### src/rtl/pipelined_rca_adder_pkg.sv
// ---------------------------------------------------------------------------
// pipelined_rca_adder_pkg
//   Shared definitions for the pipelined ripple-carry add/subtract unit:
//   operation encodings for the 'sub' control bit, the stage-count
//   derivation and the WIDTH/CHUNK legality check.
// ---------------------------------------------------------------------------
package pipelined_rca_adder_pkg;

    // Encoding of the per-transaction mode bit.
    localparam logic ALU_OP_ADD = 1'b0;
    localparam logic ALU_OP_SUB = 1'b1;

    // Number of pipeline stages: one ripple slice of 'chunk' bits per stage.
    function automatic int stages_of(input int width, input int chunk);
        return width / chunk;
    endfunction

    // A configuration is legal only when the width splits into whole slices.
    function automatic bit chunk_fits(input int width, input int chunk);
        return (chunk > 0) && (width >= chunk) && ((width % chunk) == 0);
    endfunction

endpackage

### src/rtl/pipelined_rca_adder_rca_chunk.sv
// ---------------------------------------------------------------------------
// rca_chunk
//   Purely combinational CHUNK-bit ripple-carry adder slice.
//   Ports:
//     a        in   CHUNK  operand A slice
//     b        in   CHUNK  operand B slice (already inverted for subtract)
//     cin      in   1      carry into bit 0 of the slice
//     s        out  CHUNK  sum slice
//     cout     out  1      carry out of the slice MSB
//     c_msb_in out  1      carry into the slice MSB (for signed overflow)
// ---------------------------------------------------------------------------
module rca_chunk #(
    parameter int CHUNK = 8
) (
    input  logic [CHUNK-1:0] a,
    input  logic [CHUNK-1:0] b,
    input  logic             cin,
    output logic [CHUNK-1:0] s,
    output logic             cout,
    output logic             c_msb_in
);

    // carry[i] is the carry into bit i; carry[CHUNK] leaves the slice.
    logic [CHUNK:0] carry;

    assign carry[0] = cin;

    generate
        for (genvar gi = 0; gi < CHUNK; gi++) begin : g_bit
            assign s[gi]         = a[gi] ^ b[gi] ^ carry[gi];
            assign carry[gi + 1] = (a[gi] & b[gi]) | (carry[gi] & (a[gi] ^ b[gi]));
        end
    endgenerate

    assign cout     = carry[CHUNK];
    assign c_msb_in = carry[CHUNK - 1];

endmodule

### src/rtl/pipelined_rca_adder.sv
// ---------------------------------------------------------------------------
// pipelined_rca_adder
//   Pipelined WIDTH-bit ripple-carry add/subtract unit. The operands are
//   resolved CHUNK bits per stage, STAGES = WIDTH/CHUNK stages, with a
//   valid/ready handshake and full-pipe backpressure. A transaction accepted
//   on clock edge N presents its result after edge N+STAGES.
//
//   Optional feature macro: OVERFLOW_FLAG_EN
//     defined   -> 'ovf' port present, signed overflow registered with sum
//     undefined -> 'ovf' port and its logic are absent
//
//   Ports:
//     clock      in   1      rising-edge clock
//     reset      in   1      asynchronous active-high reset
//     in_valid   in   1      operand transaction offered
//     in_ready   out  1      transaction accepted this cycle (combinational)
//     in0        in   WIDTH  operand A
//     in1        in   WIDTH  operand B
//     cin        in   1      carry in (add mode only)
//     sub        in   1      0: A+B+cin, 1: A+~B+1
//     out_valid  out  1      result available
//     out_ready  in   1      downstream consumes the result
//     sum        out  WIDTH  result (modulo 2^WIDTH)
//     out        out  1      carry out of the MSB (sub: 1 = no borrow)
//     ovf        out  1      signed overflow (OVERFLOW_FLAG_EN only)
// ---------------------------------------------------------------------------
module pipelined_rca_adder #(
    parameter int WIDTH = 32,
    parameter int CHUNK = 8
) (
    input  logic             clock,
    input  logic             reset,
    input  logic             in_valid,
    output logic             in_ready,
    input  logic [WIDTH-1:0] in0,
    input  logic [WIDTH-1:0] in1,
    input  logic             cin,
    input  logic             sub,
    output logic             out_valid,
    input  logic             out_ready,
    output logic [WIDTH-1:0] sum,
    output logic             out
`ifdef OVERFLOW_FLAG_EN
    ,
    output logic             ovf
`endif
);

    import pipelined_rca_adder_pkg::*;

    localparam int STAGES = stages_of(WIDTH, CHUNK);

    generate
        if (!chunk_fits(WIDTH, CHUNK)) begin : g_bad_cfg
            $error("pipelined_rca_adder: WIDTH must be a non-zero multiple of CHUNK");
        end
    endgenerate

    // Register bank k holds a transaction whose slices 0..k-1 are resolved.
    // Bank 0 is the input capture; bank STAGES is the output register.
    //   a_q/b_q : operands (b already inverted for subtract); the upper,
    //             still-unprocessed slices form the skew path
    //   s_q     : resolved low result slices (the deskew path)
    //   c_q     : carry into the next slice to be resolved
    logic             valid_q [0:STAGES];
    logic             c_q     [0:STAGES];
    logic [WIDTH-1:0] s_q     [0:STAGES];
    logic [WIDTH-1:0] a_q     [0:STAGES-1];
    logic [WIDTH-1:0] b_q     [0:STAGES-1];

    logic [WIDTH-1:0] s_d     [0:STAGES];

    logic [CHUNK-1:0] chunk_s    [0:STAGES-1];
    logic             chunk_cout [0:STAGES-1];
    logic             chunk_cmsb [0:STAGES-1];

    logic             advance;
    logic [WIDTH-1:0] b_in;
    logic             c_in;

    // The pipe only stalls when a finished result is waiting to be taken.
    assign advance  = !valid_q[STAGES] || out_ready;
    assign in_ready = advance;

    // Subtract is A + ~B + 1: invert B on entry and force the first carry.
    assign b_in = (sub == ALU_OP_SUB) ? ~in1 : in1;
    assign c_in = (sub == ALU_OP_SUB) ? 1'b1 : cin;

    // One ripple slice per stage, each working on its own column of bank k.
    generate
        for (genvar gi = 0; gi < STAGES; gi++) begin : g_stage
            rca_chunk #(
                .CHUNK(CHUNK)
            ) u_chunk (
                .a        (a_q[gi][gi*CHUNK +: CHUNK]),
                .b        (b_q[gi][gi*CHUNK +: CHUNK]),
                .cin      (c_q[gi]),
                .s        (chunk_s[gi]),
                .cout     (chunk_cout[gi]),
                .c_msb_in (chunk_cmsb[gi])
            );
        end
    endgenerate

    // Merge each freshly resolved slice into the partial result it travels with.
    always_comb begin
        for (int k = 0; k <= STAGES; k++) begin
            s_d[k] = '0;
        end
        for (int k = 0; k < STAGES; k++) begin
            s_d[k + 1]                    = s_q[k];
            s_d[k + 1][k*CHUNK +: CHUNK]  = chunk_s[k];
        end
    end

    always_ff @(posedge clock or posedge reset) begin
        if (reset) begin
            for (int k = 0; k <= STAGES; k++) begin
                valid_q[k] <= 1'b0;
                c_q[k]     <= 1'b0;
                s_q[k]     <= '0;
            end
            for (int k = 0; k < STAGES; k++) begin
                a_q[k] <= '0;
                b_q[k] <= '0;
            end
        end else if (advance) begin
            // Stage 0 takes a bubble whenever nothing is offered.
            valid_q[0] <= in_valid;
            a_q[0]     <= in0;
            b_q[0]     <= b_in;
            c_q[0]     <= c_in;
            s_q[0]     <= '0;
            for (int k = 0; k < STAGES; k++) begin
                valid_q[k + 1] <= valid_q[k];
                c_q[k + 1]     <= chunk_cout[k];
                s_q[k + 1]     <= s_d[k + 1];
            end
            for (int k = 0; k < STAGES - 1; k++) begin
                a_q[k + 1] <= a_q[k];
                b_q[k + 1] <= b_q[k];
            end
        end
    end

    assign out_valid = valid_q[STAGES];
    assign sum       = s_q[STAGES];
    assign out       = c_q[STAGES];

`ifdef OVERFLOW_FLAG_EN
    // Signed overflow: carry into the MSB differs from carry out of it.
    logic ovf_q;

    always_ff @(posedge clock or posedge reset) begin
        if (reset) begin
            ovf_q <= 1'b0;
        end else if (advance) begin
            ovf_q <= chunk_cmsb[STAGES-1] ^ chunk_cout[STAGES-1];
        end
    end

    assign ovf = ovf_q;
`else
    // The MSB carry-in is only needed for the overflow flag.
    logic unused_cmsb;
    assign unused_cmsb = chunk_cmsb[STAGES-1];
`endif

endmodule
### config.mk
export PLATFORM = asap7
export DESIGN_NAME = pipelined_rca_adder
export DESIGN_NICKNAME = d
export VERILOG_FILES = /design/src/rtl/pipelined_rca_adder_pkg.sv /design/src/rtl/pipelined_rca_adder_rca_chunk.sv /design/src/rtl/pipelined_rca_adder.sv
export SDC_FILE = /design/constraint.sdc
export NUM_CORES = 1
export LEC_CHECK = 0
export ABC_AREA = 1
export BUFFER_PORTS_ARGS = -buffer_cell BUFx2_ASAP7_75t_R
export CAP_MARGIN = 20
export CORE_MARGIN = 2.5
export CORE_UTILIZATION = 30
export CORNER = TC
export DETAILED_ROUTE_END_ITERATION = 16
export HOLD_SLACK_MARGIN = 5.0
export PLACE_DENSITY = 0.51
export SLEW_MARGIN = 25
export SYNTH_ARGS = -nofsm -noshare
export SYNTH_HDL_FRONTEND = slang
export SYNTH_SLANG_ARGS = --single-unit
### constraint.sdc
# times in ps, capacitances in fF
create_clock -name clock -period 2130 [get_ports clock]
set_input_delay 319.5 -clock clock [delete_from_list [all_inputs] [get_ports clock]]
set_output_delay 319.5 -clock clock [all_outputs]
set_load 0.5 [all_outputs]
## Word-level counts from Yosys, hierarchy flattened

Cells that the tools add are included.

- Bits in registers: 346

- Reduce and logical (&&, ||, !) cells: 2
- Multiplexer cells: 2
- Bitwise operators: 161

Operators with widths:

| kind | count |
|---|---|
| $and A1 B1 Y1 | 64 |
| $xor A1 B1 Y1 | 64 |
| $mux W32 | 1 |
| $not A32 Y32 | 1 |
| $or A1 B1 Y1 | 32 |
| $logic_not A1 Y1 | 1 |
| $logic_or A1 B1 Y1 | 1 |
| $mux W1 | 1 |

## Depth between registers and ports, before layout

- Depth after elaboration: 17
- Gate-level depth with buffers: 17
- Depth with buffers taken out: 17

## Cells and area by module

From an unflattened synthesis, not the netlist that was laid out.

- Cell total of the unflattened synthesis: 1,149
- Area total of the unflattened synthesis: 179.421 um2

Modules (own cells, without submodules):

| module | instances | area an instance (um2) | cells each |
|---|---|---|---|
| pipelined_rca_adder | 1 | 168.224 | 1,053 |
| rca_chunk | 4 | 2.799 | 24 |

## Least setup slack after synthesis

OpenSTA, ideal clock, no wires.

- Path type: input port to output port
- Start: input out_ready
- End: output in_ready
- Stages on the path: 4
- Arrival: 424.4 ps
- Path slack: 1,386.1 ps
- Path buffers: 2
- Cells stage by stage: BUFx3 NOR2x2 INVx2 BUFx3

- Word-level cells in the longest chain between the ends: 1

Ends and longest elaborated chain:

| what | RTL line | RTL |
|---|---|---|
| start, declared | pipelined_rca_adder.sv:40 | `input logic out_ready,` |
| $logic_or A1 B1 Y1 | pipelined_rca_adder.sv:82 | `assign advance = !valid_q[STAGES] \|\| out_ready;` |
| end, declared | pipelined_rca_adder.sv:34 | `output logic in_ready,` |

Every way passes these cells.

## Worst setup path after layout

Same ends and word-level chain as after synthesis.

==> results.txt <==
DRT antenna net count = 0
Sequential element share of the synthesized area = 54.1%
Critical setup path kind = in2out
Gate power share = 39.8%
Most frequent CP cell = BUFx2
Total Wirelength = 3.01 mm
Area Growth Syn to Fin = 16.8%
GRT Total Usage = 4.29%
Vias per cell = 5.77
Critical Path, Cell by Cell = BUFx2, NOR2x2, INVx2, BUFx2
Port buffer count = 104
Worst-path fanout max = 37
Post-Syn Instances = 1133
Power Internal = 381 uW
Setup Buffers After CTS = 0
Total chip power = 624 uW
Max cap viols = 0
Final setup vio count = 0
Post-DR wirelength/cell = 1.83 microns
I/O pin cnt = 105
Initial DRC count = 309
Arrival time worst endpoint = 613 ps
Final hold violation count = 0
Nets = 1562
Slowest-stage cell, CP = NOR2x2
Post-layout util = 35.7%
Final period util = 43.8%
RSZ-0062 raised after global routing = false
Clock Path Buffers = 3
Core region area = 572 sq um
Starting Density = 30.6%
Die area = 850 sq um
Pleak = 121 nW
Rows = 88
Worst-path clk slew = 17 ps
Post-CTS Hold Fix Bufs = 0
Max frequency = 1070 MHz
Vias in the first global route = 8869
Setup ws final = 1197 ps
Final HPWL DP = 2.08 mm
Share of layout cells above drive strength 1 = 12.6%
Crit path buf inv count = 3
Clock power frac = 18.3%
First-pass DRT Iterations = 4
Peak supply drop = 0.000792 V
Synth Cell Area = 175 sq um
Avg Cell Area, Syn = 0.155 sq um
Clock root cell = BUFx8
Worst-Skew Late Latency = 84 ps
WHS = 50.1 ps
Post-synthesis register bit count = 250
DP Worst Slack = 1158 ps
CTS-repair resized insts = 0
Distinct cell type count after synthesis = 13
CP required = 1811 ps
YS warnings = 1
Switching pwr = 243 uW
H-tree depth = 1
TritonCTS clock tree = done
First-pass GRT wire length = 4.83 mm
Hold Crit Class = reg2reg
DIE HEIGHT = 29.2 microns
Final min period = 933 ps
Type of origin of the critical path = input port
Outcome = finished, final reports clean
Die extent in x = 29.2 microns
Fillers = 2722
GPL Wtd Cong = 0.514
CP delay by family, top = buffers and inverters
Worst slew margin = 29.1%
Grt ovf = 0
Routed vias = 9494
CTS buffer count = 16
Measured slew at the worst slew-check pin = 227 ps
Worst Skew = 7.73 ps
Crit end category = output pin
Sequential power share = 41.9%
P per Cell Area = 3050 mW/mm^2
Pins Over Slew Limit = 0
Largest stage delay, worst path = 129 ps
Clock sinks = 250
Sw Ratio = 38.9%
Pin count of the biggest net entering global routing = 137
Residual DRC = 0
Setup TNS = 0 ps
Diode count = 0
placed cells by master, fill, tap and decap left out:
| cell | synthesis | layout |
|---|---|---|
| INVx2 | 1 | 1 |
| NOR2x1 | 1 | 1 |
| NOR2x2 | 1 | 1 |
| INVx1 | 254 | 253 |
| TIEHIx1 | 1 | 250 |
| INVx3 | 0 | 1 |
| BUFx8 | 0 | 9 |
| CKINVDCx10 | 0 | 1 |
| DFFASRHQNx1 | 250 | 250 |
| BUFx6f | 0 | 2 |
| BUFx10 | 0 | 3 |
| FAx1 | 32 | 32 |
| INVx4 | 0 | 1 |
| XNOR2x2 | 32 | 32 |
| NAND2x1 | 217 | 217 |
| BUFx24 | 0 | 4 |
| OAI21x1 | 282 | 282 |
| BUFx16f | 0 | 18 |
| BUFx3 | 25 | 7 |
| BUFx2 | 26 | 105 |
cells in the mapped netlist:
cell type	n	area, sq um
TIEHIx1	1	0.0437
DFFASRHQNx1	250	94.8
FAx1	32	6.53
INVx2	1	0.0583
BUFx4f	11	1.28
NOR2x2	1	0.146
OAI21x1	282	32.9
NAND2x1	217	19.0
BUFx3	25	2.19
BUFx2	26	1.90
XNOR2x2	32	5.13
NOR2x1	1	0.0875
INVx1	254	11.1
per-stage QoR:
stage / cell area (sq um) / std cells
5_1_grt: 205 / 1646
4_1_cts: 201 / 1638
2_1_floorplan: 186 / 1382
3_5_place_dp: 195 / 1610
6_report: 205 / 1646
3_3_place_gp: 195 / 1610
cell type report:
cell class                      count  area (sq um)  share of cell area, %
Sequential cell                   250          94.8                   46.3
Multi-Input combinational cell    565          63.8                   31.2
Timing Repair Buffer              122          11.7                   5.73
Inverter                          255          11.2                   5.48
Tie cell                          250          10.9                   5.35
Clock buffer                       26          6.55                   3.20
Tap cell                          176          5.13                   2.51
Clock inverter                      2         0.423                  0.207
power by group through the flow:
stage          registers (mW)  logic [mW]  clock network (mW)
2_1_floorplan           0.261       0.217                   0
3_3_place_gp            0.265       0.246                   0
3_5_place_dp            0.266       0.247                   0
4_1_cts                 0.262       0.248               0.117
5_1_grt                 0.265       0.267               0.121
6_report                0.261       0.248               0.114
routing by layer:
| layer | vias up | global-route usage, % | wire [microns] |
|---|---|---|---|
| M1 | 3712 | - | - |
| M7 | - | 0 | 0 |
| M6 | 0 | 0 | 0 |
| M5 | 0 | 1.57 | 160 |
| M2 | 5432 | 10.3 | 1290 |
| M4 | 104 | 1.69 | 225 |
| M3 | 246 | 7.65 | 1330 |
registers in the layout (all words and copies together) (netlist names):
name / cells
out_valid: 1
b_q: 80
c_q: 4
a_q: 80
s_d: 48
sum: 32
valid_q: 4
out: 1
cells by family (layout without fill, tap and decap cells):
family          Yosys count  count (layout)  share of synthesized area, %
flops                   250             250                          54.1
compound gates          282             282                          18.8
xor+xnor                 32              32                          2.93
fa+ha+maj                32              32                          3.73
simple gates            219             219                          11.0
other cells               1             250                        0.0250
buf+inv                 317             405                          9.44
path summary, 6_finish.rpt:
check | cells past startpoint | start | to | slack (ps)
worst max-delay path | 4 | out_ready | in_ready | 1197
worst min-delay path | 1 | valid_q[2] | valid_q[1] | 50
worst max register to register | 7 | out_valid | b_q[126] | 1609
worst min register to register | 1 | valid_q[2] | valid_q[1] | 50
max in group asynchronous | 8 | reset | a_q[24] | 1543
min in group asynchronous | 2 | reset | sum[4] | 239
Note: power is estimated with default switching activity, not from simulation.
